===== src/rtl/prog_mem_dump_pkg.sv =====
// Shared definitions for the accumulator core and its program-memory readback engine.
// Holds the dump FSM encoding plus the default address width and frame sync byte.
package tt_sky_pkg;

  localparam int         ADDR_W_DEF    = 7;
  localparam logic [7:0] SYNC_BYTE_DEF = 8'hA5;

  typedef enum logic [2:0] {
    IDLE = 3'd0,
    SYNC = 3'd1,
    LEN  = 3'd2,
    RD   = 3'd3,
    CAP  = 3'd4,
    DATA = 3'd5,
    CSUM = 3'd6
  } dump_state_t;

endpackage


===== src/rtl/prog_mem_dump_if.sv =====
// Memory read port plus framed byte stream used by prog_mem_dump.
// The master side is the dump engine; the slave side is memory and stream sink.
interface prog_mem_dump_if
  import tt_sky_pkg::*;
#(
  parameter int ADDR_W = ADDR_W_DEF
);

  logic              mem_rd_en;
  logic [ADDR_W-1:0] mem_addr;
  logic [7:0]        mem_rdata;

  logic              out_valid;
  logic              out_ready;
  logic [7:0]        out_data;
  logic              out_last;

  modport master (
    output mem_rd_en,
    output mem_addr,
    input  mem_rdata,
    output out_valid,
    input  out_ready,
    output out_data,
    output out_last
  );

  modport slave (
    input  mem_rd_en,
    input  mem_addr,
    output mem_rdata,
    input  out_valid,
    output out_ready,
    input  out_data,
    input  out_last
  );

endinterface


===== src/rtl/prog_mem_dump.sv =====
// Program-memory readback: streams SYNC, LEN, data bytes from a synchronous-read memory.
// Define PROG_MEM_DUMP_CSUM_EN to append an XOR checksum byte to every frame.
module prog_mem_dump
  import tt_sky_pkg::*;
#(
  parameter int         ADDR_W    = ADDR_W_DEF,
  parameter logic [7:0] SYNC_BYTE = SYNC_BYTE_DEF
) (
  input  logic              clk,
  input  logic              rst_n,
  input  logic              start,
  input  logic [ADDR_W-1:0] start_addr,
  input  logic [7:0]        length,
  output logic              busy,
  output logic              done,
  prog_mem_dump_if.master   bus
);

`ifdef PROG_MEM_DUMP_CSUM_EN
  localparam bit CSUM_EN = 1'b1;
`else
  localparam bit CSUM_EN = 1'b0;
`endif

  dump_state_t       state;
  logic [ADDR_W-1:0] addr;
  logic [7:0]        count;
`ifdef PROG_MEM_DUMP_CSUM_EN
  logic [7:0]        csum;
`endif

  logic hs;
  assign hs = bus.out_valid && bus.out_ready;

  // Each data byte costs RD (issue read), CAP (memory latency), DATA (handshake).
  always_ff @(posedge clk or negedge rst_n) begin
    if (!rst_n) begin
      state         <= IDLE;
      addr          <= '0;
      count         <= '0;
      busy          <= 1'b0;
      done          <= 1'b0;
      bus.mem_rd_en <= 1'b0;
      bus.mem_addr  <= '0;
      bus.out_valid <= 1'b0;
      bus.out_data  <= '0;
      bus.out_last  <= 1'b0;
`ifdef PROG_MEM_DUMP_CSUM_EN
      csum          <= '0;
`endif
    end else begin
      done          <= 1'b0;
      bus.mem_rd_en <= 1'b0;
      unique case (state)
        IDLE: begin
          if (start) begin
            addr          <= start_addr;
            count         <= length;
`ifdef PROG_MEM_DUMP_CSUM_EN
            csum          <= '0;
`endif
            busy          <= 1'b1;
            bus.out_valid <= 1'b1;
            bus.out_data  <= SYNC_BYTE;
            bus.out_last  <= 1'b0;
            state         <= SYNC;
          end
        end

        SYNC: begin
          if (hs) begin
            bus.out_data <= count;
            bus.out_last <= (count == 8'd0) && !CSUM_EN;
            state        <= LEN;
          end
        end

        // LEN and DATA leave identically: fetch another byte or close the frame.
        LEN, DATA: begin
          if (hs) begin
            if (count != 8'd0) begin
              bus.out_valid <= 1'b0;
              bus.out_last  <= 1'b0;
              bus.mem_rd_en <= 1'b1;
              bus.mem_addr  <= addr;
              state         <= RD;
            end else begin
`ifdef PROG_MEM_DUMP_CSUM_EN
              bus.out_data  <= csum;
              bus.out_last  <= 1'b1;
              state         <= CSUM;
`else
              bus.out_valid <= 1'b0;
              bus.out_last  <= 1'b0;
              busy          <= 1'b0;
              done          <= 1'b1;
              state         <= IDLE;
`endif
            end
          end
        end

        RD: begin
          state <= CAP;
        end

        CAP: begin
          bus.out_data  <= bus.mem_rdata;
`ifdef PROG_MEM_DUMP_CSUM_EN
          csum          <= csum ^ bus.mem_rdata;
`endif
          addr          <= addr + 1'b1;
          count         <= count - 1'b1;
          bus.out_valid <= 1'b1;
          bus.out_last  <= (count == 8'd1) && !CSUM_EN;
          state         <= DATA;
        end

`ifdef PROG_MEM_DUMP_CSUM_EN
        CSUM: begin
          if (hs) begin
            bus.out_valid <= 1'b0;
            bus.out_last  <= 1'b0;
            busy          <= 1'b0;
            done          <= 1'b1;
            state         <= IDLE;
          end
        end
`endif

        default: begin
          state <= IDLE;
        end
      endcase
    end
  end

endmodule


===== src/flat_wrapper.sv =====
// flat-port wrapper written by rule: the top's interface ports become plain ports
module prog_mem_dump_flat import tt_sky_pkg::*;
#(
  parameter int         ADDR_W    = ADDR_W_DEF,
  parameter logic [7:0] SYNC_BYTE = SYNC_BYTE_DEF
)
  (clk, rst_n, start, start_addr, length, busy, done, bus_mem_rd_en, bus_mem_addr, bus_mem_rdata, bus_out_valid, bus_out_ready, bus_out_data, bus_out_last);
  prog_mem_dump_if #(.ADDR_W(ADDR_W)) bus_i ();
  input  logic clk;
  input  logic rst_n;
  input  logic start;
  input  logic [ADDR_W-1:0] start_addr;
  input  logic [7:0] length;
  output logic busy;
  output logic done;
  output wire logic [$bits(bus_i.mem_rd_en)-1:0] bus_mem_rd_en;
  output wire logic [$bits(bus_i.mem_addr)-1:0] bus_mem_addr;
  input wire logic [$bits(bus_i.mem_rdata)-1:0] bus_mem_rdata;
  output wire logic [$bits(bus_i.out_valid)-1:0] bus_out_valid;
  input wire logic [$bits(bus_i.out_ready)-1:0] bus_out_ready;
  output wire logic [$bits(bus_i.out_data)-1:0] bus_out_data;
  output wire logic [$bits(bus_i.out_last)-1:0] bus_out_last;
  assign bus_mem_rd_en = bus_i.mem_rd_en;
  assign bus_mem_addr = bus_i.mem_addr;
  assign bus_i.mem_rdata = bus_mem_rdata;
  assign bus_out_valid = bus_i.out_valid;
  assign bus_i.out_ready = bus_out_ready;
  assign bus_out_data = bus_i.out_data;
  assign bus_out_last = bus_i.out_last;
  prog_mem_dump #(.ADDR_W(ADDR_W), .SYNC_BYTE(SYNC_BYTE)) u_core (.clk(clk), .rst_n(rst_n), .start(start), .start_addr(start_addr), .length(length), .busy(busy), .done(done), .bus(bus_i));
endmodule

===== config.mk =====
export PLATFORM = ihp-sg13g2
export DESIGN_NAME = prog_mem_dump_flat
export DESIGN_NICKNAME = d
export VERILOG_FILES = /design/src/rtl/prog_mem_dump_pkg.sv /design/src/rtl/prog_mem_dump_if.sv /design/src/rtl/prog_mem_dump.sv /design/src/flat_wrapper.sv
export SDC_FILE = /design/constraint.sdc
export NUM_CORES = 1
export LEC_CHECK = 0
export BUFFER_PORTS_ARGS = -buffer_cell sg13g2_buf_2
export CORE_ASPECT_RATIO = 0.8
export CORE_MARGIN = 25
export CORE_UTILIZATION = 50
export CTS_BUF_LIST = sg13g2_buf_2
export DETAILED_ROUTE_END_ITERATION = 16
export HOLD_SLACK_MARGIN = 0.08
export PLACE_DENSITY = 0.79
export SLEW_MARGIN = 40
export SYNTH_ARGS = -nofsm -noshare
export SYNTH_HDL_FRONTEND = slang
export SYNTH_SLANG_ARGS = --single-unit

===== constraint.sdc =====
create_clock -name clk -period 1.16 [get_ports clk]
set_input_delay 0 -clock clk [delete_from_list [all_inputs] [get_ports clk]]
set_output_delay 0 -clock clk [all_outputs]
set_load 0.02 [all_outputs]

---- Word-level counts from Yosys, hierarchy flattened ----
Cells that the tools add are included.
word-level totals
  output and inout bits ................... 20
  bits in latches ......................... 0
  memory bits (read-only) ................. 0
  memory bits (writable) .................. 0
  bits in registers ....................... 38
  memories ................................ 0
  input port bits ......................... 27
cells by class
  order comparisons ....................... 0
  eq/ne operators ......................... 10
  add/subtract/negate cells ............... 2
  divide/modulo/power cells ............... 0
  multiply operators ...................... 0
  bitwise operators ....................... 0
  shift-type cells ........................ 0
  muxes and demuxes ....................... 27
  reductions and logical operators ........ 17
operator list
  kind                                                                   number
  8-bit two-way mux                                                      3
  8-bit case mux with 3 select lines                                     1
  8-bit case mux with 2 select lines                                     1
  3-bit case mux with 5 select lines                                     1
  7-bit case mux with 2 select lines                                     1
  1-bit two-way mux                                                      12
  3-bit AND reduction                                                    4
  3-bit two-way mux                                                      3
  8-bit by 1-bit equality test with 1-bit output, second input constant  1
  8-bit logical NOT                                                      1
  4-bit AND reduction                                                    2
  8-bit nonzero test                                                     1
  8-bit by 1-bit subtractor with 8-bit output, second input constant     1
  7-bit by 1-bit adder with 7-bit output, second input constant          1
  7-bit two-way mux                                                      1
  3-bit by 2-bit equality test with 1-bit output, second input constant  2
  3-bit equality test, second input constant                             2
  3-bit nonzero test                                                     2
  2-bit by 1-bit != test with 1-bit output, second input constant        2
  2-bit != test, second input constant                                   2
  1-bit case mux with 4 select lines                                     1
  2-bit nonzero test                                                     2
  4-bit nonzero test                                                     1
  3-bit by 1-bit equality test with 1-bit output, second input constant  1
  other kinds (7)                                                        7

---- Logic depth before layout (Yosys ltp) ----
  word-level depth ........................ 4
  depth in mapped cells ................... 7

---- Least setup slack after synthesis ----
OpenSTA, ideal clock, no wires.
  path kind ............................... reg-to-reg
  start point ............................. reg u_core.count[0]
  end point ............................... reg u_core.bus.mem_addr[0] (netlist name)
  arrival time ............................ 1.046 ns
  library setup time ...................... 0.123 ns
  cell stages (with the launch flop) ...... 7
  setup slack ............................. -0.009 ns
  cell sequence ........................... dfrbpq_1 > buf_8 > nor4_2 > nand3_1 > nand3b_1 > buf_8 > mux2_2
on the way
  longest elaborated chain between the ends .. 2
RTL lines
  item                                  line                  source
  start, declared                       prog_mem_dump.sv:27   logic [7:0] count;
  start signal, assigned                prog_mem_dump.sv:58   count <= length;
  start signal, assigned                prog_mem_dump.sv:113  count <= count - 1'b1;
  8-bit nonzero test                    prog_mem_dump.sv:81   if (count != 8'd0) begin
  3-bit AND reduction (no source line)  -
Every way passes these cells.
A chain may end at the register's enable or synchronous reset.

---- Worst setup path in the final report ----
  start point ............................. reg u_core.addr[2]
  end point ............................... reg u_core.addr[6]
on the way
  longest elaborated chain between the ends .. 2
RTL lines
  item                                    line                  source
  start, declared                         prog_mem_dump.sv:26   logic [ADDR_W-1:0] addr;
  start signal, assigned                  prog_mem_dump.sv:57   addr <= start_addr;
  start signal, assigned                  prog_mem_dump.sv:112  addr <= addr + 1'b1;
  7-bit by 1-bit adder with 7-bit output  prog_mem_dump.sv:112
  7-bit case mux with 2 select lines      prog_mem_dump.sv:54   unique case (state)
Every way passes these cells.

==> impl_results.md <==
- Port Buffers: 46
- Die Height: ~130 µm
- Post-synthesis net count: 255
- Clk sinks: 38
- CTS buffer count: 9
- Final Cycle Share: roughly 95%
- Taps Inserted: 0
- Post-detail-place hpwl: ~6.6 mm
- Crit path buf inv count: 0
- Drt wl/cell: around 25 µm
- Register area share after synthesis: a little under 50%
- Die span in x: 147.2 µm
- Share of cells above drive strength 1: 23.89%
- Pwr Density: roughly 1100 nW/µm²
- RSZ-0062 raised after global routing: no
- Clock H-tree levels: 3
- Count leader, synth: dfrbpq_1
- Internal: 0.003796 W
- Worst-path maximum fanout: 6
- DRC Markers: 0
- DR vias: 2065
- Core Area: 7294 µm²
- Slew margin rel.: 86.66%
- Area contributors post-synth: dfrbpq_1 (49%), o21ai_1 (6.0%), mux2_1 (5.3%), nand3_1 (5.0%), a21oi_1 (4.3%)
- 1st-iter DRT viols: 118
- Metal2 Wirelength: 4.473 mm
- Final critical-path setup slack: 0.06118 ns
- Die footprint: ~19000 µm²
- Least-Margin Pin Slew: 0.3346 ns
- Slowest cell delay on critical path: 0.33 ns
- Worst-skew pair later-pin latency: 0.26 ns
- Initial Util: 51.82%
- First-pass GRT wire length: 13.47 mm
- Critical setup path kind: flip-flop to flip-flop
- Power share of the clock group: 7.9%
- Startpoint class of the critical path: flip-flop
- Synth Area per Inst: 16.58 µm²
- Vias in the first global route: approximately 2100
- Flop pwr share: 50.4%
- Final hold vios: 0
- Vias per Instance: 6.091
- Largest net degree at the start of global routing: 9
- Top Family by Delay on Critical Path: simple AND/OR/NAND/NOR gates
- Setup TNS: 0 ns
- Cell taking the most area after synthesis: dfrbpq_1
- Fin crit period: roughly 1.1 ns
- Pre-antenna DRT Iters: 4
- Max cap viols: 0
- Synthesized instance count: 228
- Initial antenna violation count: 0
- GP Congestion: 0.5056
- CTS root buffer: buf_2
- DR WL Metal3: 3.889 mm
- Post-route cell area: a little under 5000 µm²
- Yosys cell types: 28
- CP cell instances: nand4_1 -> o21ai_1 -> nor2_1 -> nor4_1
- Worst EP arrival: 1.22 ns
- Slowest-stage cell, CP: nand4_1
- Metal4 wire length: 202 µm
- Top Ports: 47
- WL final: 8.565 mm
- Worst Skew: ~0.013 ns
- Sw frac: 32.70%
- Synth-to-Final Area Change: 30.72%
- Setup WS pre-CTS: a little under 0.08 ns
- Mapped cell area: approximately 3800 µm²
- Combinational Power Share: 41.6%
- Leakage: 180.9 nW
- CTS tree: done
- Status: finished, final reports clean
- Top cells by count, synth: dfrbpq_1 (38), o21ai_1 (25), nand3_1 (21)
- Std cell rows: 20
- Fmax achieved: around 0.9 GHz
- Total track usage: 6.425%
- HP Class: flip-flop to flip-flop
- Max-fanout violation count: 0
- Top sig layer: Metal4
- Psw: 0.001844 W
- Synth Warn #: 1
- Global route total overflow: 0
- Critical path required time: about 1.3 ns
- Deepest clock path buffer count: 2
- Worst Setup End Kind: flip-flop
- Placed cell area: 4404 µm²
- FF+latch count, synth: 38
- Power, Total: 0.005641 W
- Final setup viols: 0
- Ys flop type: dfrbpq_1
- Slew Limit Fails: 0
- Yosys top cell area share: 49.26%
- Worst VDD drop: 9.314 mV
- Clock slew at reported path FFs: 0.06 ns
- Antenna-violating nets left: 0
- Nets: 366
- # diodes: 0
## sequential cells by signal, summed over array words and instances (netlist names)
name,count
u_core.bus.out_last,1
u_core.bus.mem_addr,7
u_core.done,1
u_core.bus.mem_rd_en,1
u_core.bus.out_data,8
u_core.addr,7
u_core.state,3
u_core.count,8
u_core.bus.out_valid,1
u_core.busy,1
## cell families (layout without fill, tap and decap cells)
| kind of cell | count (synthesis) | count (layout) | synth area share [%] |
|---|---|---|---|
| buffers and inverters | 30 | 141 | 6.001 |
| muxes | 18 | 18 | 8.978 |
| AOI/OAI and AO/OA | 59 | 59 | 15.60 |
| and+or+nand+nor | 83 | 83 | 20.16 |
| DFF | 38 | 38 | 49.26 |
## power groups by stage
stage	combinational (W)	clock (W)	sequential (W)
4_1_cts	0.00231	0.000452	0.00284
3_3_place_gp	0.00222	0	0.00285
6_report	0.00235	0.000448	0.00284
2_1_floorplan	0.00139	0	0.00295
5_1_grt	0.00258	0.000508	0.00290
3_5_place_dp	0.00225	0	0.00287
## worst reg2reg max path: cells and delay by family (launching register included)
kind             cells  stage delay, ns
AND/OR/NAND/NOR      3            0.50
flip-flops           1            0.24
AO/OA/AOI/OAI        1            0.21
## metrics by stage
| stage | instances | util, % | hold slack (ns) |
|---|---|---|---|
| CTS | 339 | 67.46 | 0.3068 |
| detailed placement | 302 | 60.37 | 0.1994 |
| global route | 339 | 67.74 | 0.2977 |
| global placement | 302 | 60.37 | 0.1971 |
| finish | 339 | 67.74 | 0.3153 |
| floorplan | 228 | - | 0.09701 |
## final timing paths
kind	startpoint	endpoint	slack [ns]	cells past startpoint
worst max-delay path	u_core.addr[2]	u_core.addr[6]	0.06	4
worst min-delay path	u_core.addr[5]	u_core.addr[5]	0.32	2
worst max register to register	u_core.addr[2]	u_core.addr[6]	0.06	4
worst min register to register	u_core.addr[5]	u_core.addr[5]	0.32	2
max in group asynchronous	rst_n	u_core.state[2]	0.41	4
min in group asynchronous	rst_n	u_core.busy	0.36	2
## metal layers
layer / vias to the layer above / global-route usage [%]
Metal1: 1070 / -
Metal2: 951 / 16.12
Metal3: 44 / 10.32
Metal4: 0 / 0
Metal5: - / 0
## cell usage in the layout, fill, tap and decap left out, types with 7 or more instances in the layout
cell type	n
a21oi_1	18
inv_1	17
dfrbpq_1	37
dlygate4sd3_1	26
a22oi_1	8
o21ai_1	25
mux2_1	11
buf_1	30
nor3_1	7
mux2_2	7
nand2_1	12
nor2_1	11
nand3_1	21
buf_2	65
## area by class of cell
cell class / instances / area (µm²)
fillers: 360 / 2353
flip-flops and latches: 38 / 1863
multi-input cells: 160 / 1700
repair buffers: 115 / 1203
clock buffers: 9 / 81.65
inverters: 15 / 81.65
clock inverters: 2 / 10.89
## timing repair
action / CTS / global route
setup buffers: 0 / 0
hold buffers: 26 / 0
gates resized for setup: 0 / 8
hold endpoints to repair: 32 / 0
setup endpoints to repair: 0 / 19
(Power assumes the default switching activity.)
